File: src/rtl/fwft_fifo_if.sv
// rtl/fwft_fifo_if.sv - producer/consumer handshake bundle for fwft_fifo.
interface fwft_fifo_if #(
  parameter int DATA_WIDTH = 32
);
  logic                  wr;
  logic [DATA_WIDTH-1:0] wr_data;
  logic                  full;
  logic                  rd;
  logic [DATA_WIDTH-1:0] rd_data;
  logic                  empty;

  modport master (
    output wr,
    output wr_data,
    input  full,
    output rd,
    input  rd_data,
    input  empty
  );

  modport slave (
    input  wr,
    input  wr_data,
    output full,
    input  rd,
    output rd_data,
    output empty
  );
endinterface

File: src/rtl/fwft_fifo.sv
// rtl/fwft_fifo.sv - single-clock first-word-fall-through FIFO on a register array.
module fwft_fifo #(
  parameter int DATA_WIDTH = 32,
  parameter int ADDR_WIDTH = 2
) (
  input  logic        clk,
  input  logic        rst,
  fwft_fifo_if.slave  bus
);
  localparam int DEPTH = 2 ** ADDR_WIDTH;
  localparam logic [ADDR_WIDTH:0] DEPTH_C = (ADDR_WIDTH + 1)'(DEPTH);

  logic [DATA_WIDTH-1:0] mem_q [DEPTH];
  logic [ADDR_WIDTH-1:0] wr_ptr_q, wr_ptr_d;
  logic [ADDR_WIDTH-1:0] rd_ptr_q, rd_ptr_d;
  logic [ADDR_WIDTH:0]   count_q, count_d;
  logic                  empty_w, full_w, wr_acc, rd_acc;

  always_comb begin
    empty_w  = (count_q == '0);
    full_w   = (count_q == DEPTH_C);
    // A write while full is still accepted when the same edge pops the head.
    wr_acc   = bus.wr & (~full_w | bus.rd);
    rd_acc   = bus.rd & ~empty_w;
    wr_ptr_d = wr_ptr_q;
    rd_ptr_d = rd_ptr_q;
    count_d  = count_q;
    if (wr_acc) begin
      wr_ptr_d = wr_ptr_q + ADDR_WIDTH'(1);
    end
    if (rd_acc) begin
      rd_ptr_d = rd_ptr_q + ADDR_WIDTH'(1);
    end
    if (wr_acc && !rd_acc) begin
      count_d = count_q + (ADDR_WIDTH + 1)'(1);
    end else if (rd_acc && !wr_acc) begin
      count_d = count_q - (ADDR_WIDTH + 1)'(1);
    end
  end

  always_ff @(posedge clk) begin
    if (rst) begin
      wr_ptr_q <= '0;
      rd_ptr_q <= '0;
      count_q  <= '0;
    end else begin
      wr_ptr_q <= wr_ptr_d;
      rd_ptr_q <= rd_ptr_d;
      count_q  <= count_d;
    end
  end

  // Storage is deliberately left out of reset; empty masks stale contents.
  always_ff @(posedge clk) begin
    if (!rst && wr_acc) begin
      mem_q[wr_ptr_q] <= bus.wr_data;
    end
  end

  assign bus.empty   = empty_w;
  assign bus.full    = full_w;
  assign bus.rd_data = empty_w ? '0 : mem_q[rd_ptr_q];
endmodule

File: src/flat_wrapper.sv
// flat-port wrapper written by rule: the top's interface ports become plain ports
module fwft_fifo_flat 
#(
  parameter int DATA_WIDTH = 32,
  parameter int ADDR_WIDTH = 2
)
  (clk, rst, bus_wr, bus_wr_data, bus_full, bus_rd, bus_rd_data, bus_empty);
  fwft_fifo_if #(.DATA_WIDTH(DATA_WIDTH)) bus_i ();
  input  logic clk;
  input  logic rst;
  input wire logic [$bits(bus_i.wr)-1:0] bus_wr;
  input wire logic [$bits(bus_i.wr_data)-1:0] bus_wr_data;
  output wire logic [$bits(bus_i.full)-1:0] bus_full;
  input wire logic [$bits(bus_i.rd)-1:0] bus_rd;
  output wire logic [$bits(bus_i.rd_data)-1:0] bus_rd_data;
  output wire logic [$bits(bus_i.empty)-1:0] bus_empty;
  assign bus_i.wr = bus_wr;
  assign bus_i.wr_data = bus_wr_data;
  assign bus_full = bus_i.full;
  assign bus_i.rd = bus_rd;
  assign bus_rd_data = bus_i.rd_data;
  assign bus_empty = bus_i.empty;
  fwft_fifo #(.DATA_WIDTH(DATA_WIDTH), .ADDR_WIDTH(ADDR_WIDTH)) u_core (.clk(clk), .rst(rst), .bus(bus_i));
endmodule
File: config.mk
export PLATFORM = asap7
export DESIGN_NAME = fwft_fifo_flat
export DESIGN_NICKNAME = d
export VERILOG_FILES = /design/src/rtl/fwft_fifo_if.sv /design/src/rtl/fwft_fifo.sv /design/src/flat_wrapper.sv
export SDC_FILE = /design/constraint.sdc
export NUM_CORES = 1
export LEC_CHECK = 0
export BUFFER_PORTS_ARGS = -buffer_cell BUFx2_ASAP7_75t_R
export CORE_ASPECT_RATIO = 2
export CORE_MARGIN = 1
export CORE_UTILIZATION = 50
export CORNER = TC
export CTS_BUF_LIST = BUFx16f_ASAP7_75t_R
export CTS_CLUSTER_DIAMETER = 10
export DETAILED_ROUTE_END_ITERATION = 7
export HOLD_SLACK_MARGIN = 8.0
export PLACE_DENSITY = 0.73
export SETUP_SLACK_MARGIN = 15.0
export SLEW_MARGIN = 10
export SYNTH_ARGS = -nofsm -noshare
export SYNTH_HDL_FRONTEND = slang
export SYNTH_SLANG_ARGS = --single-unit
export TNS_END_PERCENT = 50
File: constraint.sdc
# times in ps, capacitances in fF
create_clock -name clk -period 360 [get_ports clk]
set_input_delay 36 -clock clk [delete_from_list [all_inputs] [get_ports clk]]
set_output_delay 36 -clock clk [all_outputs]
set_load 3 [all_outputs]
File: asap7_excerpts/config.mk
# Some lines of asap7/config.mk
# A value set with ?= is a default, which the design's own settings replace.
export DONT_USE_CELLS          = *x1p*_ASAP7* *xp*_ASAP7*
export DONT_USE_CELLS          += SDF* ICG*
export IO_PLACER_H             ?= M4
export IO_PLACER_V             ?= M5
export PLACE_DENSITY ?= 0.60
export MIN_ROUTING_LAYER       ?= M2
export MIN_CLK_ROUTING_LAYER   ?= M4
export MAX_ROUTING_LAYER       ?= M7
File: asap7_excerpts/tech.lef
# Some lines of asap7/lef/asap7_tech_1x_201209.lef
LAYER M1
  TYPE ROUTING ;
  DIRECTION VERTICAL ;
  PITCH 0.036 ;
  WIDTH 0.018 ;
END M1
LAYER M2
  TYPE ROUTING ;
  DIRECTION HORIZONTAL ;
  WIDTH 0.018 ;
  PITCH 0.045 0.036 ;
END M2
LAYER M3
  TYPE ROUTING ;
  DIRECTION VERTICAL ;
  PITCH 0.036 ;
  WIDTH 0.018 ;
END M3
LAYER M4
  TYPE ROUTING ;
  DIRECTION HORIZONTAL ;
  PITCH 0.048 ;
  WIDTH 0.024 ;
END M4
LAYER M5
  TYPE ROUTING ;
  DIRECTION VERTICAL ;
  PITCH 0.048 ;
  WIDTH 0.024 ;
END M5
LAYER M6
  TYPE ROUTING ;
  DIRECTION HORIZONTAL ;
  PITCH 0.064 ;
  WIDTH 0.032 ;
END M6
LAYER M7
  TYPE ROUTING ;
  DIRECTION VERTICAL ;
  PITCH 0.064 ;
  WIDTH 0.032 ;
  TYPE ROUTING ;
  DIRECTION VERTICAL ;
END M7
# Some lines of asap7/lef/asap7sc7p5t_28_R_1x_220121a.lef
SITE asap7sc7p5t
  CLASS CORE ;
  SIZE 0.054 BY 0.270 ;
END asap7sc7p5t
File: asap7_excerpts/setRC.tcl
# Some lines of asap7/setRC.tcl
# Resistance in kohm and capacitance in fF, per um of wire. Final timing uses extracted values instead.
set_layer_rc -layer M2 -resistance 4.62311E-02 -capacitance 1.84542E-01
set_layer_rc -layer M3 -resistance 3.63251E-02 -capacitance 1.53955E-01
set_layer_rc -layer M4 -resistance 2.03083E-02 -capacitance 1.89434E-01
set_layer_rc -layer M5 -resistance 1.93005E-02 -capacitance 1.71593E-01
set_layer_rc -layer M6 -resistance 1.18619E-02 -capacitance 1.76146E-01
set_layer_rc -layer M7 -resistance 1.25311E-02 -capacitance 1.47030E-01
set_wire_rc -signal -resistance 3.23151E-02 -capacitance 1.73323E-01
set_wire_rc -clock -resistance 5.13971E-02 -capacitance 1.44549E-01
File: asap7_excerpts/cells.lib
/* Parts of the Liberty data used for synthesis and timing (excerpt, values as in the source).
   Cells: for some kinds of gate, the type with the most total area after synthesis of run 1. Some
   cells of the worst setup path after synthesis of run 1 are included. Delay tables are given for
   some arcs of that path. Of an arc's conditions, only those that set its delay on the path are
   kept. Further tables are examples, with their first few index points only. All files have the
   units and conditions of the first. Everything else is left out. */
/* asap7/lib/NLDM/asap7sc7p5t_AO_RVT_TT_nldm_211120.lib.gz */
library (asap7sc7p5t_AO_RVT_TT_nldm_211120) {
  delay_model : table_lookup;
  capacitive_load_unit (1,ff);
  leakage_power_unit : "1pW";
  time_unit : "1ps";
  voltage_unit : "1V";
  input_threshold_pct_fall : 50;
  input_threshold_pct_rise : 50;
  nom_temperature : 25;
  nom_voltage : 0.7;
  output_threshold_pct_fall : 50;
  output_threshold_pct_rise : 50;
  slew_lower_threshold_pct_fall : 10;
  slew_lower_threshold_pct_rise : 10;
  slew_upper_threshold_pct_fall : 90;
  slew_upper_threshold_pct_rise : 90;
  operating_conditions (PVT_0P7V_25C) {
    process : 1;
    temperature : 25;
    voltage : 0.7;
  }
  lu_table_template (delay_template_7x7_x1) {
    variable_1 : input_net_transition;
    variable_2 : total_output_net_capacitance;
  }
  cell (AO21x1_ASAP7_75t_R) {
    area : 0.08748;
    leakage_power () {
      value : 121.333;
    }
    pin (Y) {
      direction : output;
      function : "(A1 * A2) + (B)";
    }
    pin (A1) {
      direction : input;
      capacitance : 0.556025;
      rise_capacitance : 0.556025;
      fall_capacitance : 0.547479;
    }
    pin (A2) {
      direction : input;
      capacitance : 0.57002;
      rise_capacitance : 0.57002;
      fall_capacitance : 0.56961;
    }
    pin (B) {
      direction : input;
      capacitance : 0.570737;
      rise_capacitance : 0.56451;
      fall_capacitance : 0.570737;
    }
  }
  cell (AOI21x1_ASAP7_75t_R) {
    area : 0.11664;
    pin (Y) {
      direction : output;
      function : "(!A1 * !B) + (!A2 * !B)";
      timing () {
        related_pin : "A2";
        timing_sense : negative_unate;
        timing_type : combinational;
        cell_rise (delay_template_7x7_x1) {
          index_1 ("5, 10, 20, 40, 80, 160, 320");
          index_2 ("0.36, 0.72, 1.44, 2.88, 5.76, 11.52, 23.04");
          values ( \
            "8.81627, 10.2534, 13.0825, 18.6841, 29.846, 52.1161, 96.6249", \
            "10.205, 11.6247, 14.4887, 20.0967, 31.2791, 53.5571, 98.0454", \
            "12.4691, 14.1163, 17.1697, 22.8172, 33.9947, 56.2696, 100.784", \
            "15.6743, 17.6764, 21.3561, 27.8388, 39.3208, 61.6117, 106.311", \
            "20.0445, 22.7222, 27.3163, 35.4464, 48.9634, 72.4076, 117.14", \
            "26.1347, 29.6034, 35.6474, 46.218, 63.007, 91.2883, 138.723", \
            "35.3782, 39.8761, 47.9934, 61.3944, 83.2175, 118.549, 175.997" \
          );
        }
      }
    }
    pin (A1) {
      direction : input;
      capacitance : 1.11252;
      rise_capacitance : 1.09883;
      fall_capacitance : 1.11252;
    }
    pin (A2) {
      direction : input;
      capacitance : 0.963289;
      rise_capacitance : 0.963289;
      fall_capacitance : 0.962465;
    }
    pin (B) {
      direction : input;
      capacitance : 1.13437;
      rise_capacitance : 1.13437;
      fall_capacitance : 1.1324;
    }
  }
}
/* asap7/lib/NLDM/asap7sc7p5t_INVBUF_RVT_TT_nldm_220122.lib.gz */
library (asap7sc7p5t_INVBUF_RVT_TT_nldm_211120) {
  lu_table_template (delay_template_7x7_x1) {
    variable_1 : input_net_transition;
    variable_2 : total_output_net_capacitance;
  }
  cell (BUFx3_ASAP7_75t_R) {
    area : 0.08748;
    pin (Y) {
      direction : output;
      function : "A";
      timing () {
        related_pin : "A";
        timing_sense : positive_unate;
        timing_type : combinational;
        cell_rise (delay_template_7x7_x1) {
          index_1 ("5, 10, 20, 40, 80, 160, 320");
          index_2 ("1.44, 2.88, 5.76, 11.52, 23.04, 46.08, 92.16");
          values ( \
            "15.3359, 17.743, 21.9643, 29.8402, 45.2127, 75.7325, 136.685", \
            "17.108, 19.5031, 23.7218, 31.6066, 46.9681, 77.5072, 138.462", \
            "20.3993, 22.7706, 26.961, 34.7612, 50.1283, 80.6707, 141.619", \
            "25.6271, 28.069, 32.3295, 40.228, 55.5787, 85.9752, 146.954", \
            "32.6833, 35.2581, 39.5581, 47.4627, 62.842, 93.3083, 154.336", \
            "41.9449, 44.8229, 49.3642, 57.2867, 72.6131, 103.187, 164.469", \
            "53.6869, 56.99, 62.0785, 70.2437, 85.4655, 115.86, 176.886" \
          );
        }
      }
    }
    pin (A) {
      direction : input;
      capacitance : 0.62959;
      rise_capacitance : 0.62959;
      fall_capacitance : 0.629566;
    }
  }
  cell (INVx1_ASAP7_75t_R) {
    area : 0.04374;
    leakage_power () {
      value : 51.1588;
    }
    pin (Y) {
      direction : output;
      function : "!A";
    }
    pin (A) {
      direction : input;
      capacitance : 0.619928;
      rise_capacitance : 0.619928;
      fall_capacitance : 0.619647;
    }
  }
}
/* asap7/lib/NLDM/asap7sc7p5t_OA_RVT_TT_nldm_211120.lib.gz */
library (asap7sc7p5t_OA_RVT_TT_nldm_211120) {
  cell (OA211x2_ASAP7_75t_R) {
    area : 0.11664;
    leakage_power () {
      value : 158.446;
    }
    pin (Y) {
      direction : output;
      function : "(A1 * B * C) + (A2 * B * C)";
    }
    pin (A1) {
      direction : input;
      capacitance : 0.488092;
      rise_capacitance : 0.483123;
      fall_capacitance : 0.488092;
    }
    pin (A2) {
      direction : input;
      capacitance : 0.516908;
      rise_capacitance : 0.516651;
      fall_capacitance : 0.516908;
    }
    pin (B) {
      direction : input;
      capacitance : 0.393812;
      rise_capacitance : 0.393812;
      fall_capacitance : 0.387549;
    }
    pin (C) {
      direction : input;
      capacitance : 0.404454;
      rise_capacitance : 0.404454;
      fall_capacitance : 0.395856;
    }
  }
}
/* asap7/lib/NLDM/asap7sc7p5t_SEQ_RVT_TT_nldm_220123.lib */
library (asap7sc7p5t_SEQ_RVT_TT_nldm_220123) {
  power_lut_template (passive_power_template_7x1) {
    variable_1 : input_transition_time;
  }
  cell (DFFHQNx1_ASAP7_75t_R) {
    area : 0.2916;
    leakage_power () {
      value : 229.737;
    }
    pin (QN) {
      direction : output;
      function : "IQN";
    }
    pin (CLK) {
      direction : input;
      capacitance : 0.474736;
      rise_capacitance : 0.474467;
      fall_capacitance : 0.474736;
      internal_power () {
        when : "(!D * !QN)";
        fall_power (passive_power_template_7x1) {
          index_1 ("5, 10");
          values ( \
            "0.573837, 0.570405" \
          );
        }
      }
    }
    pin (D) {
      direction : input;
      capacitance : 0.558822;
      rise_capacitance : 0.558822;
      fall_capacitance : 0.555706;
    }
    ff (IQN,IQNN) {
      clocked_on : "CLK";
      next_state : "!D";
    }
  }
}
/* asap7/lib/NLDM/asap7sc7p5t_SIMPLE_RVT_TT_nldm_211120.lib.gz */
library (asap7sc7p5t_SIMPLE_RVT_TT_nldm_211120) {
  lu_table_template (delay_template_7x7_x1) {
    variable_1 : input_net_transition;
    variable_2 : total_output_net_capacitance;
  }
  cell (FAx1_ASAP7_75t_R) {
    area : 0.20412;
    pin (CON) {
      direction : output;
      function : "(!A * !B) + (!A * !CI) + (!B * !CI)";
      timing () {
        related_pin : "CI";
        timing_sense : negative_unate;
        timing_type : combinational;
        when : "(!A * B)";
        cell_rise (delay_template_7x7_x1) {
          index_1 ("5, 10, 20, 40, 80, 160, 320");
          index_2 ("0.72, 1.44, 2.88, 5.76, 11.52, 23.04, 46.08");
          values ( \
            "18.5292, 24.3588, 35.7799, 58.4032, 103.493, 193.529, 373.62", \
            "20.0723, 25.8776, 37.3081, 60.1437, 105.255, 195.299, 375.353", \
            "23.0903, 28.9828, 40.3977, 63.193, 108.287, 198.24, 378.392", \
            "29.4827, 35.5839, 47.0042, 69.6555, 114.823, 204.723, 384.704", \
            "38.4409, 46.6601, 60.2238, 83.0802, 127.573, 217.715, 398.184", \
            "50.8361, 61.5532, 79.7082, 108.747, 155.583, 244.996, 424.536", \
            "67.4513, 81.5754, 105.874, 144.815, 205.82, 300.854, 479.231" \
          );
        }
      }
    }
    pin (SN) {
      direction : output;
      function : "(A * B * !CI) + (A * !B * CI) + (!A * B * CI) + (!A * !B * !CI)";
    }
    pin (A) {
      direction : input;
      capacitance : 1.82696;
      rise_capacitance : 1.82329;
      fall_capacitance : 1.82696;
    }
    pin (B) {
      direction : input;
      capacitance : 1.99671;
      rise_capacitance : 1.99586;
      fall_capacitance : 1.99671;
    }
    pin (CI) {
      direction : input;
      capacitance : 1.49446;
      rise_capacitance : 1.4923;
      fall_capacitance : 1.49446;
    }
  }
}
# [Word-level counts from Yosys, hierarchy flattened]
# Memory sizes are Yosys's and may differ from the RTL's. A register that Yosys moved wholly into a read port is not among the register bits.
# Index checks and enable logic that the tools add are counted.
[op_classes] reduce_logical=8 n_mux=7 eq_ne=1 bitwise=5 n_addsub=4
[op_table] cell="32-bit 2-to-1 mux" n=1
[op_table] cell="3-bit 2-to-1 mux" n=2
[op_table] cell="2-bit by 1-bit adder with 2-bit output (second input constant)" n=2
[op_table] cell="2-bit 2-to-1 mux" n=2
[op_table] cell="3-bit by 1-bit adder with 3-bit output (second input constant)" n=1
[op_table] cell="3-bit == test (second input constant)" n=1
[op_table] cell="1-bit logical AND" n=3
[op_table] cell="1-bit logical NOT" n=3
[op_table] cell="3-bit logical NOT" n=1
[op_table] cell="3-bit by 1-bit subtractor with 3-bit output (second input constant)" n=1
[op_table] cell="1-bit bitwise AND" n=2
[op_table] cell="1-bit 2-to-1 mux" n=2
[op_table] cell="1-bit inverter" n=2
[op_table] cell="2-bit nonzero test" n=1
[op_table] cell="1-bit OR" n=1
[word_totals] ram_bits=128 in_bits=36 out_inout_bits=34 n_memories=1 register_bits=7 elab_cells=29
[memory_table] memory="u_core.mem_q" words=4 word_bits=32 read_ports=1 rd_clocked_by_memory_dff=1 wr=1 line_no="fwft_fifo.sv:13" text="logic [DATA_WIDTH-1:0] mem_q [DEPTH];"

# [Logic depth before layout (Yosys ltp)]
# Gate-level depths: netlist of run 1.
[depth] word_depth=8 depth_mapped=10 ltp_nobuf=8

# [Worst setup path before layout of run 1]
# OpenSTA, ideal clock, no wires.
[synth_timing] path_type="reg2reg" start="reg u_core.count_q[1]" end="reg u_core.count_q[2]" path_stages_with_launch=10 setup_time_ps=20.6 arrival_ps=327.2 required_time_ps=339.4 setup_slack_ps=12.2 n_path_buf=1 synth_period_minus_slack_ps=347.8 cell_sequence="DFFHQNx1 NAND2x2 OAI21x1 BUFx3 NOR2x1 FAx1 NOR2x1 AND2x2 OA33x2 AOI21x1"
[synth_between] elab_chain_len=7
[synth_lines] element="start: declaration" line_no="fwft_fifo.sv:16" text="logic [ADDR_WIDTH:0] count_q, count_d;"
[synth_lines] element="start signal: assignment" line_no="fwft_fifo.sv:49" text="count_q <= count_d;"
[synth_lines] element="3-bit == test" line_no="fwft_fifo.sv:21" text="full_w = (count_q == DEPTH_C);"
[synth_lines] element="1-bit inverter" line_no="fwft_fifo.sv:23" text="wr_acc = bus.wr & (~full_w | bus.rd);"
[synth_lines] element="1-bit OR" line_no="fwft_fifo.sv:23"
[synth_lines] element="1-bit bitwise AND" line_no="fwft_fifo.sv:23"
[synth_lines] element="1-bit logical NOT" line_no="fwft_fifo.sv:36" text="end else if (rd_acc && !wr_acc) begin"
[synth_lines] element="1-bit logical AND" line_no="fwft_fifo.sv:36"
[synth_lines] element="2-bit nonzero test (no line)"
# Several ways; a longest one is shown, not always the timed one. The select of a mux whose other input is x is not followed.
# A chain may end at the register's enable or synchronous reset.

# [Final worst setup path of run 1]
[layout_timing] start="reg u_core.count_q[0]" end="mem u_core.mem_q[2][24]"
[layout_between] elab_chain_len=7
[layout_lines] element="3-bit == test" line_no="fwft_fifo.sv:21"
[layout_lines] element="1-bit inverter" line_no="fwft_fifo.sv:23"
[layout_lines] element="1-bit OR" line_no="fwft_fifo.sv:23"
[layout_lines] element="1-bit bitwise AND" line_no="fwft_fifo.sv:23"
[layout_lines] element="1-bit logical AND" line_no="fwft_fifo.sv:55" text="if (!rst && wr_acc) begin"
[layout_lines] element="1-bit 2-to-1 mux" line_no="fwft_fifo.sv:55"
[layout_lines] element="1-bit 2-to-1 mux (implied by the code)" line_no="fwft_fifo.sv:56" text="mem_q[wr_ptr_q] <= bus.wr_data;"
[layout_lines] element="end: declaration" line_no="fwft_fifo.sv:13"
# Every way passes these cells.

# [The excerpt's cells in the synthesized netlist of run 1]
[synth_cell_usage] cell="DFFHQNx1" n=137 area_um2=39.949
[synth_cell_usage] cell="AO21x1" n=96 area_um2=8.398
[synth_cell_usage] cell="OA211x2" n=66 area_um2=7.698
[synth_cell_usage] cell="INVx1" n=138 area_um2=6.036
[synth_cell_usage] cell="BUFx3" n=12 area_um2=1.050
[synth_cell_usage] cell="AOI21x1" n=2 area_um2=0.233
[synth_cell_usage] cell="FAx1" n=1 area_um2=0.204
[synth_cell_usage] cell="other types (18)" n=348 area_um2=32.091
[synth_cell_usage] cell="total" n=800 area_um2=95.659

# [Worst setup path after synthesis of run 1, arc by arc]
# OpenSTA, ideal clock, no wires.
[synth_path_start] path_type="reg2reg" launch_clk_at_ps=0.0
[synth_path_arcs] cell="DFFHQNx1" arc="CLK -> QN" edge_in_out="rise -> rise" input_transition_ps=0.0 fanout=4 output_load_fF=5.83 cell_delay_ps=71.6
[synth_path_arcs] cell="NAND2x2" arc="B -> Y" edge_in_out="rise -> fall" input_transition_ps=61.4 fanout=10 output_load_fF=7.31 cell_delay_ps=30.1
[synth_path_arcs] cell="OAI21x1" arc="A1 -> Y" edge_in_out="fall -> rise" input_transition_ps=37.1 fanout=10 output_load_fF=7.04 cell_delay_ps=45.6
[synth_path_arcs] cell="BUFx3" arc="A -> Y" edge_in_out="rise -> rise" input_transition_ps=69.7 fanout=10 output_load_fF=6.30 cell_delay_ps=38.4
[synth_path_arcs] cell="NOR2x1" arc="B -> Y" edge_in_out="rise -> fall" input_transition_ps=24.1 fanout=1 output_load_fF=1.49 cell_delay_ps=16.0
[synth_path_arcs] cell="FAx1" arc="CI -> CON" edge_in_out="fall -> rise" input_transition_ps=16.7 fanout=3 output_load_fF=2.19 cell_delay_ps=33.9
[synth_path_arcs] cell="NOR2x1" arc="B -> Y" edge_in_out="rise -> fall" input_transition_ps=63.3 fanout=2 output_load_fF=1.07 cell_delay_ps=20.6
[synth_path_arcs] cell="AND2x2" arc="B -> Y" edge_in_out="fall -> fall" input_transition_ps=21.7 fanout=1 output_load_fF=0.53 cell_delay_ps=23.0
[synth_path_arcs] cell="OA33x2" arc="B2 -> Y" edge_in_out="fall -> fall" input_transition_ps=7.1 fanout=1 output_load_fF=0.96 cell_delay_ps=35.7
[synth_path_arcs] cell="AOI21x1" arc="A2 -> Y" edge_in_out="fall -> rise" input_transition_ps=15.3 fanout=1 output_load_fF=0.56 cell_delay_ps=12.2
[synth_path_end] arrival_ps=327.2 required_time_ps=339.4 setup_slack_ps=12.2

==> out/qor.txt, run 1 <==
status: complete, no violations
grt M4 use: 2.88%
Iter 0 DRT Violations: 170
worst vdd ir: 0.00733 V
Worst-path clk slew: 12 ps
post-layout net count: 911
Buffers on Ports: 69
slowest CP cell: DFFHQNx1
Pint: 0.00170 W
largest net degree at the start of global routing: 77
Worst setup EP type: flip-flop
clk sinks: 137
Routed WL per cell: 1.83 um
vias in the first global route: 6455
worst reg2reg path endpoint: u_core.mem_q[2][24]$_DFFE_PP_
Vias: 6784
M2 Use GR: 19.7%
I/O pins: 70
Fmax achieved: 2.93 GHz
final design utilization: 59.2%
Clock Power Share: 26.1%
detailed placement HPWL: 1150 um
syn avg cell area: 0.120 um^2
CP Data Arrival Time: 384 ps
pwr/cell area: 22100 nW/um^2
top cells by area, synth: DFFHQNx1 42%, AO21x1 8.8%, OA211x2 8.0%
clk root buf: BUFx16f
final-layout fill cell count: 1011
routed vias/inst: 6.58
multi-input combinational cell area: 44.4 um^2
Mapped Cells: 800
slowest stage delay, CP: 77 ps
R2R cell count: 5
Seq pwr share: 37.7%
M3 global-route usage: 20.0%
CP Launch Point: u_core.count_q[0]$_SDFFE_PP0P_
M4 WL post-DR: 187 um
total die area: 254 um^2
Synth top area share: 41.8%
largest area contributor in the synthesized netlist: DFFHQNx1
Worst Max-Slew Pin Slew: 142 ps
Period Utilization, post-route: 94.6%
worst path cell trace: NAND2x2, OAI21x1, BUFx3, NOR2x2, OA21x2
WL M3: 976 um
Worst Setup Start Kind: flip-flop
NetSw: 0.000775 W
Initial Utilization: 50.6%
Final WS setup: 19.3 ps
Sw Share: 31.4%
CTS tree: done
Worst EP required: 403 ps
RR Startpoint: u_core.count_q[0]$_SDFFE_PP0P_
Seq/Total Area, Yosys: 41.8%
register area: 40.0 um^2
RSZ-0062 raised after global routing: true
Netlist Area Pre-Place: 95.7 um^2
Die X: 11.8 um
Routed M2 length: 672 um
overall routing resource usage: 9.34%
post-route ant nets: 0
share of layout cells above drive strength 1: 33.9%
CTS Buffer Depth: 2
max-cap viol count: 0
final setup fails: 0
synthesized flop and latch total: 137
critical path endpoint: u_core.mem_q[2][24]$_DFFE_PP_
Final Max Slew Viols: 0
Final TNS setup: 0 ps
core area: 189 um^2
Layout area overhead: 17.0%
pre-CTS setup slack: 31.0 ps
H-tree levels: 4
Die Span Y: 21.6 um
Final Skew: 7.76 ps
Register-to-Register Setup Slack: 19 ps
RePlAce Congestion: 0.520
syn_nets: 837
final hold violations: 0
Slew headroom: 55.6%
post-synth cell types: 25
GR Overflow Total: 0
diode count: 0
first-pass GRT wire length: 3030 um
Worst Path Max Fanout: 36
class of the tightest hold or removal check: in2reg
Clock Latency Late Sink: 61 ps
Synth Warn #: 1
Cells on Worst Hold Path: 3
Post-CTS Setup Bufs: 0
critical path class: reg2reg
fin crit period: 341 ps
Routed WL: 1880 um
cts bufs inserted: 17
busiest metal layer after global routing: M3
number of remaining DRC errors: 0
Pre-antenna DRT Iters: 4
Pleak: 97.2 nW
Comb power frac: 36.2%
Placement Rows: 72
critical path: cells and delay by family, from the launching register on:
family	cells	cell delay (ps)
flip-flops	1	77
AO/OA/AOI/OAI	2	62
buffers and inverters	1	52
AND/OR/NAND/NOR	2	114
cells in the mapped netlist:
cell type and instances:
AND2x2 8, AND3x1 68, AO21x1 96, AOI21x1 2, BUFx2 40, BUFx3 12, BUFx4f 1, BUFx6f 8
DFFHQNx1 137, FAx1 1, INVx1 138, NAND2x1 67, NAND2x2 2, NAND3x1 1, NOR2x1 37, NOR2x2 1
NOR3x1 1, OA211x2 66, OA21x2 68, OA33x2 1, OAI21x1 3, OR2x2 1, OR3x1 36, OR5x1 2
XNOR2x2 3
cell usage in the layout, fill, tap and decap left out, types with 2 or more instances in the layout:
master / n
OR5x1: 2
OR3x1: 36
BUFx16f: 21
DFFHQNx1: 135
AND2x2: 8
OAI21x1: 3
OA21x2: 68
AOI21x1: 2
AO21x1: 96
NAND2x1: 67
INVx6: 3
NOR2x1: 37
BUFx3: 9
XNOR2x2: 3
AND3x1: 68
CKINVDCx5p33: 2
BUFx6f: 4
BUFx2: 102
OA211x2: 66
NAND2x2: 2
INVx3: 3
INVx2: 2
INVx1: 137
per-layer routing:
metal	up-vias	part of all wire [%]
M1	2775	-
M2	3591	36
M3	370	52
M4	48	9.9
M5	0	2.4
M6	0	0
M7	-	0
cell type report:
cell class                      instances  area share, %
Clock inverter                         11           1.35
Multi-Input combinational cell        464           39.7
Sequential cell                       137           35.7
Timing Repair Buffer                  116           8.05
Clock buffer                           21           6.02
Inverter                              138           5.41
Tap cell                              144           3.75
sequential cells by signal (all words and copies together) (netlist names), named ones only:
signal and cells:
u_core.count_q 3, u_core.rd_ptr_q 2, u_core.mem_q 128, u_core.wr_ptr_q 2
logic make-up (layout without fill, tap and decap cells):
| kind of cell | count (synthesis) | after routing | share of synthesized area [%] |
|---|---|---|---|
| flip-flops | 137 | 137 | 41.8 |
| XOR/XNOR | 3 | 3 | 0.503 |
| AO/OA/AOI/OAI | 236 | 236 | 24.8 |
| adder cells (fa/ha/maj) | 1 | 1 | 0.213 |
| buffers and inverters | 199 | 286 | 11.8 |
| AND/OR/NAND/NOR | 224 | 224 | 20.9 |
per-stage QoR:
| step | instances | total power (W) | area (um^2) | hold WS, ps |
|---|---|---|---|---|
| after floorplan | 800 | 0.00169 | 95.7 | 44.2 |
| after global placement | 966 | 0.00182 | 101 | 61.1 |
| after global routing | 1031 | 0.00255 | 112 | 12.5 |
| after CTS | 1031 | 0.00248 | 112 | 11.2 |
| final | 1031 | 0.00247 | 112 | 12.9 |
| after detailed placement | 966 | 0.00183 | 101 | 62.3 |
power by group through the flow:
stage	Clock, W	Combinational (W)	Sequential, W
floorplan	0	0.000754	0.000932
global placement	0	0.000879	0.000944
detailed placement	0	0.000887	0.000946
CTS	0.000649	0.000899	0.000934
global route	0.000664	0.000943	0.000945
finish	0.000646	0.000894	0.000933
what timing repair did:
action | in CTS | in global routing
hold buffers | 33 | 0
pin swaps | 0 | 0
hold endpoints to repair | 34 | 0
resized for setup | 1 | 2
endpoints found under the setup margin | 32 | 20
worst min path at each step:
| stage | start | to | slack [ps] |
|---|---|---|---|
| finish | rst | u_core.count_q[2]$_SDFFE_PP0P_ | 13 |
| global route | rst | u_core.count_q[2]$_SDFFE_PP0P_ | 12 |
| CTS | rst | u_core.count_q[2]$_SDFFE_PP0P_ | 11 |
| detailed placement | rst | u_core.count_q[2]$_SDFFE_PP0P_ | 62 |
| global placement | rst | u_core.count_q[2]$_SDFFE_PP0P_ | 61 |
| floorplan | bus_wr_data[10] | u_core.mem_q[3][10]$_DFFE_PP_ | 44 |
Note: power is estimated with default switching activity, not from simulation.
==> run 2: changes to the inputs <==
--- a/config.mk
+++ b/config.mk
@@ -18,2 +18,3 @@
 export SETUP_SLACK_MARGIN = 15.0
+export SKIP_LAST_GASP = 1
 export SLEW_MARGIN = 10
--- a/constraint.sdc
+++ b/constraint.sdc
@@ -4,2 +4,2 @@
 set_output_delay 36 -clock clk [all_outputs]
-set_load 3 [all_outputs]
+set_load 0.5 [all_outputs]
==> run 2 against run 1 <==
Net effect: final cell count is 0.19% higher; critical path depth is the same; clock skew shrank 2.1 ps; register-to-register slack improved by 9 ps; critical path type unchanged; critical endpoint unchanged; largest power group unchanged.
==> out/qor.txt, run 2 (synthesis gave the netlist of run 1 again) <==
Clock Latency Late Sink: 59 ps (-2 ps)
largest net degree at the start of global routing: 49 (-36%)
CP Data Arrival Time: 376 ps (-8 ps)
fin crit period: 332 ps (-8.81 ps)
Biggest register: u_core.mem_q
WL M3: 963 um (-1.3%)
number of remaining DRC errors: 0 (unchanged)
Final WS setup: 28.1 ps (+8.81 ps)
post-route ant nets: 0 (unchanged)
R2R cell count: 5 (unchanged)
diode count: 0 (unchanged)
Pre-antenna DRT Iters: 4 (unchanged)
clk sinks: 137 (unchanged)
H-tree levels: 4 (unchanged)
first-pass GRT wire length: 3010 um (-0.63%)
dpl cells: 968 (+0.21%)
worst reg2reg path endpoint: u_core.mem_q[2][24]$_DFFE_PP_
Die X: 11.8 um (unchanged)
commonest non-fill, non-tap cell in the layout: INVx1
max-cap viol count: 0 (unchanged)
Comb power frac: 35.1% (-1.1 points)
RSZ-0062 raised after global routing: false
status: complete, no violations
Worst-path clk slew: 12 ps (about the same)
Top Registers: u_core.mem_q x128, u_core.count_q x3
pre-CTS setup slack: 31.3 ps (+0.340 ps)
cts bufs inserted: 17 (unchanged)
Final Skew: 5.67 ps (-2.09 ps)
core area: 189 um^2 (unchanged)
class of the tightest hold or removal check: in2reg
Pleak: 96.7 nW (-0.59%)
RePlAce Congestion: 0.518 (-0.48%)
share of layout cells above drive strength 1: 34.0% (+0.036 points)
M4 WL post-DR: 182 um (-2.7%)
Register-to-Register Setup Slack: 28 ps (+9 ps)
Worst Path Max Fanout: 36 (unchanged)
critical path class: reg2reg
pwr/cell area: 21200 nW/um^2 (-4.0%)
detailed placement HPWL: 1150 um (-0.14%)
I/O pins: 70 (unchanged)
final hold violations: 0 (unchanged)
vias in the first global route: 6425 (-0.46%)
final setup fails: 0 (unchanged)
overall routing resource usage: 9.24% (-0.091 points)
clk root buf: BUFx16f
Iter 0 DRT Violations: 109 (-36%)
Clock Power Share: 25.3% (-0.8 points)
Buffers on Ports: 69 (unchanged)
Worst setup EP type: flip-flop
worst vdd ir: 0.00625 V (-15%)
CP Launch Point: u_core.count_q[0]$_SDFFE_PP0P_
Final TNS setup: 0 ps (unchanged)
Layout area overhead: 16.3%
Period Utilization, post-route: 92.2% (-2.4 points)
Initial Utilization: 50.6% (unchanged)
post-layout net count: 913 (+0.22%)
Routed WL per cell: 1.81 um (-0.99%)
critical path endpoint: u_core.mem_q[2][24]$_DFFE_PP_
Worst Setup Start Kind: flip-flop
Final Max Slew Viols: 0 (unchanged)
NetSw: 0.000703 W (-9.3%)
Vias: 6798 (+0.21%)
Die Span Y: 21.6 um (unchanged)
Largest register FFs: 128 (unchanged)
CTS tree: done
Routed M2 length: 680 um (+1.2%)
routed vias/inst: 6.58 (about the same)
Worst Max-Slew Pin Slew: 139 ps (-3.34 ps)
total die area: 254 um^2 (unchanged)
Finished Layout Cells: 1033 (+0.19%)
Pint: 0.00166 W (-2.4%)
GR Overflow Total: 0 (unchanged)
Routed WL: 1870 um (-0.80%)
Worst EP required: 404 ps (about the same)
final-layout fill cell count: 1066 (+5.4%)
Fmax achieved: 3.01 GHz (+2.7%)
Slew headroom: 56.6% (+1.0 points)
Seq pwr share: 39.7% (+2.0 points)
Sw Share: 29.8% (-1.6 points)
CTS Buffer Depth: 2 (unchanged)
RR Startpoint: u_core.count_q[0]$_SDFFE_PP0P_
Placement Rows: 72 (unchanged)
most frequent cells in the layout: 138 x INVx1, 135 x DFFHQNx1, 102 x BUFx2, 96 x AO21x1
run 2: critical path: stages (launching register included):
cell and delay [ps]:
DFFHQNx1 76, NAND2x2 43, OAI21x1 19, BUFx3 52
NOR2x2 76, OA21x2 41
run 2: how the worst min path moves through the flow:
stage | from | to | slack, ps | cells after the start
2_1_floorplan | bus_wr_data[10] | u_core.mem_q[3][10]$_DFFE_PP_ | 44 | 1
3_3_place_gp | rst | u_core.count_q[2]$_SDFFE_PP0P_ | 61 | 2
3_5_place_dp | rst | u_core.count_q[2]$_SDFFE_PP0P_ | 62 | 2
4_1_cts | rst | u_core.count_q[2]$_SDFFE_PP0P_ | 12 | 3
5_1_grt | rst | u_core.count_q[2]$_SDFFE_PP0P_ | 14 | 3
6_report | rst | u_core.count_q[2]$_SDFFE_PP0P_ | 15 | 3
run 2: per-layer routing:
layer	track usage [%]	vias to the layer above	part of all wire, %
M4	3.18	43	9.7
M2	19.4	3633	36
M5	2.39	0	2.2
M6	0	0	0
M1	-	2779	-
M7	0	-	0
M3	19.9	343	52
run 2: through the flow:
step	power, W	hold WS, ps	instance area (um^2)	utilization [%]
after global placement	0.00176	61.1	101	53.7
after floorplan	0.00162	44.2	95.7	-
final	0.00236	15.0	111	58.9
after CTS	0.00237	12.0	111	58.9
after detailed placement	0.00177	62.3	101	53.7
after global routing	0.00244	14.0	111	58.9
run 2: area by class of cell:
cell class	count	area [um^2]	area share (%)
Sequential cell	137	40.0	35.9
Multi-Input combinational cell	464	44.4	39.9
Inverter	138	6.05	5.44
Timing Repair Buffer	118	9.24	8.31
Clock buffer	19	6.09	5.48
Clock inverter	13	1.28	1.15
Tap cell	144	4.20	3.77
run 2: timing repair:
| item | CTS | global route |
|---|---|---|
| gates resized for setup | 1 | 0 |
| hold buffers | 33 | 0 |
| setup buffers | 0 | 0 |
| endpoints found under the hold margin | 34 | 0 |
| endpoints found under the setup margin | 32 | 0 |
run 2: power groups by stage:
stage	clock network [W]	registers, W	logic [W]
finish	0.000596	0.000936	0.000828
global route	0.000616	0.000947	0.000875
CTS	0.000600	0.000937	0.000832
detailed placement	0	0.000949	0.000821
global placement	0	0.000946	0.000813
floorplan	0	0.000932	0.000690
==> run 3: changes to the inputs <==
- CORE_UTILIZATION: 50 -> 54
- PLACE_DENSITY: 0.73 -> 0.78
- clock period: 360 -> 300 ps (I/O delays scaled with it)
==> run 3 against run 2 <==
Net effect: the flow now finishes with violations (setup timing); clock skew up 1.3 ps; via count up 5.3%; final area up 2.2%; global-route usage up 1.4 points; worst setup slack worse by 31 ps; first-iteration DRC count up 78%; largest power group unchanged.
==> out/qor.txt, run 3 (synthesis gave the netlist of run 1 again) <==
worst hold endpoint: u_core.count_q[2]$_SDFFE_PP0P_
share of layout cells above drive strength 1: 36.1% (+2.2 points)
slowest stage delay, CP: 71 ps (-6 ps)
Pre-antenna DRT Iters: 4 (unchanged)
Worst-path clk slew: 11 ps (about the same)
final setup fails: 11 (+11)
pre-CTS setup slack: 1.75 ps (-29.6 ps)
vias in the first global route: 6963 (+8.4%)
Period Utilization, post-route: 101%
register area: 40.0 um^2 (about the same)
H-tree levels: 4 (unchanged)
commonest non-fill, non-tap cell in the layout: INVx1
Worst EP required: 270 ps (-134 ps)
multi-input combinational cell area: 45.0 um^2 (+1.2%)
detailed placement HPWL: 1340 um (+17%)
Clock Power Share: 23.1% (-2.2 points)
Cells on Worst Hold Path: 3 (unchanged)
Worst Path Max Fanout: 14 (-61%)
worst reg2reg path endpoint: u_core.count_q[2]$_SDFFE_PP0P_
routed vias/inst: 6.86 (+4.3%)
GR Overflow Total: 0 (unchanged)
Pleak: 104 nW (+7.3%)
Iter 0 DRT Violations: 194 (+78%)
Routed WL per cell: 2.04 um (+13%)
Slew headroom: 73.1% (+16 points)
Top Registers: u_core.mem_q x128, u_core.count_q x3
number of remaining DRC errors: 0 (unchanged)
RSZ-0062 raised after global routing: true
post-layout net count: 931 (+2.0%)
Fmax achieved: 3.30 GHz
Worst Setup Start Kind: flip-flop
pwr/cell area: 25100 nW/um^2 (+18%)
Buffers on Ports: 69 (unchanged)
clk root buf: BUFx16f
Comb power frac: 37.5% (+2.4 points)
NetSw: 0.000860 W (+22%)
Pint: 0.00200 W (+20%)
Clock Latency Late Sink: 60 ps (about the same)
RR Startpoint: u_core.count_q[1]$_SDFFE_PP0P_
core area: 174 um^2 (-7.9%)
diode count: 0 (unchanged)
total die area: 238 um^2 (-6.4%)
Seq pwr share: 39.4% (-0.3 points)
RePlAce Congestion: 0.576 (+11%)
Sw Share: 30.1% (+0.33 points)
final-layout fill cell count: 839 (-21%)
I/O pins: 70 (unchanged)
max-cap viol count: 0 (unchanged)
Die X: 11.4 um (-3.1%)
Initial Utilization: 55.0% (+4.3 points)
overall routing resource usage: 10.6% (+1.4 points)
clk sinks: 137 (unchanged)
Final Skew: 7.01 ps (+1.34 ps)
Biggest register: u_core.mem_q
final instance area: 114 um^2 (+2.2%)
class of the tightest hold or removal check: in2reg
post-route ant nets: 0 (unchanged)
hold path start: rst
Die Span Y: 20.8 um (-3.4%)
CP Data Arrival Time: 273 ps (-103 ps)
CTS Buffer Depth: 2 (unchanged)
CTS tree: done
cts bufs inserted: 17 (unchanged)
DP Area: 103 um^2 (+1.1%)
R2R cell count: 8 (+3)
critical path class: reg2out
final hold violations: 0 (unchanged)
Placement Rows: 69 (-4.2%)
most frequent cells in the layout: 138 x INVx1, 134 x DFFHQNx1, 102 x BUFx2, 96 x AO21x1
largest net degree at the start of global routing: 57 (+16%)
Final Max Slew Viols: 0 (unchanged)
Worst Max-Slew Pin Slew: 86.0 ps (-52.7 ps)
slowest CP cell: DFFHQNx3
worst path cell trace: BUFx12f, BUFx16f, NAND2x2, OA211x2, OA21x2, BUFx2
Vias: 7159 (+5.3%)
Register-to-Register Setup Slack: 9 ps (-20 ps)
fin crit period: 303 ps
Worst setup EP type: output port
Routed WL: 2120 um (+14%)
first-pass GRT wire length: 3250 um (+7.9%)
Largest register FFs: 128 (unchanged)
failing checks: setup timing
Layout area overhead: 18.9%
Final WS setup: -3.33 ps (-31.4 ps)
worst vdd ir: 0.00788 V (+26%)
status: finished, violations left
==> run 3: cell types whose count changed in the layout (fill, tap and decap cells not counted), moves of 3 or more <==
cell / delta
INVx3: -4
BUFx6f: +3
NAND2x2: +7
INVx2: +7
INVx6: -3
NAND2x1: -7
BUFx3: +7
BUFx12f: +5
==> run 3: metal layers <==
layer / vias up / global-route usage (%) / share of wire [%] / routed length, um
M1: 2813 / - / - / -
M2: 3795 / 19.0 / 29 / 626
M3: 467 / 25.8 / 58 / 1240
M4: 84 / 2.38 / 8.5 / 181
M5: 0 / 3.44 / 3.6 / 77
M6: 0 / 0 / 0 / 0
M7: - / 0 / 0 / 0
==> run 3: worst max-delay path: cells and delay by family, from the launching register on <==
| kind | cells | cell delay (ps) |
|---|---|---|
| compound gates | 2 | 50 |
| buf+inv | 3 | 71 |
| flops | 1 | 71 |
| simple gates | 1 | 13 |
==> run 3: how the worst max path moves through the flow <==
stage                                                end  slack [ps]  depth (start not counted)                      startpoint
after floorplan           u_core.count_q[2]$_SDFFE_PP0P_         -33                         10  u_core.count_q[2]$_SDFFE_PP0P_
after global placement    u_core.count_q[2]$_SDFFE_PP0P_          11                          8  u_core.count_q[1]$_SDFFE_PP0P_
after detailed placement  u_core.count_q[2]$_SDFFE_PP0P_           2                          8  u_core.count_q[1]$_SDFFE_PP0P_
after CTS                                 bus_rd_data[2]          -3                          5                       flip-flop
after global routing                     bus_rd_data[24]         -10                          6                       flip-flop
final                                    bus_rd_data[24]          -3                          6                       flip-flop
==> run 3: stage by stage <==
| step | total power (W) | util (%) | TNS (ps) | instances | hold WS, ps |
|---|---|---|---|---|---|
| 4_1_cts | 0.00283 | 64.3 | -8.88 | 1037 | 8.88 |
| 5_1_grt | 0.00294 | 65.3 | -193 | 1043 | 10.5 |
| 2_1_floorplan | 0.00195 | - | -46.3 | 800 | 38.2 |
| 6_report | 0.00286 | 65.3 | -20.5 | 1043 | 9.24 |
| 3_5_place_dp | 0.00215 | 58.9 | 0 | 974 | 57.6 |
| 3_3_place_gp | 0.00213 | 58.9 | 0 | 974 | 55.4 |
==> run 3: repair_timing <==
action | 4_1_cts | 5_1_grt
setup buffers | 0 | 1
setup endpoints to repair | 34 | 39
resized for setup | 13 | 21
gates cloned | 0 | 5
pin swaps | 0 | 2
hold buffers | 33 | 0
hold endpoints to repair | 48 | 0
==> run 3: final cells by class <==
class                   instances  share of cell area (%)
multi-input cells             464                    39.6
flip-flops and latches        137                    35.2
repair buffers                136                    10.7
inverters                     138                    5.32
clock buffers                  18                    5.08
well taps                     138                    3.54
clock inverters                12                   0.641
==> run 3: power by group through the flow <==
stage / combinational, W / clock (W) / sequential [W]
2_1_floorplan: 0.000831 / 0 / 0.00112
3_3_place_gp: 0.00100 / 0 / 0.00113
3_5_place_dp: 0.00102 / 0 / 0.00113
4_1_cts: 0.00104 / 0.000661 / 0.00112
5_1_grt: 0.00112 / 0.000677 / 0.00114
6_report: 0.00107 / 0.000659 / 0.00113
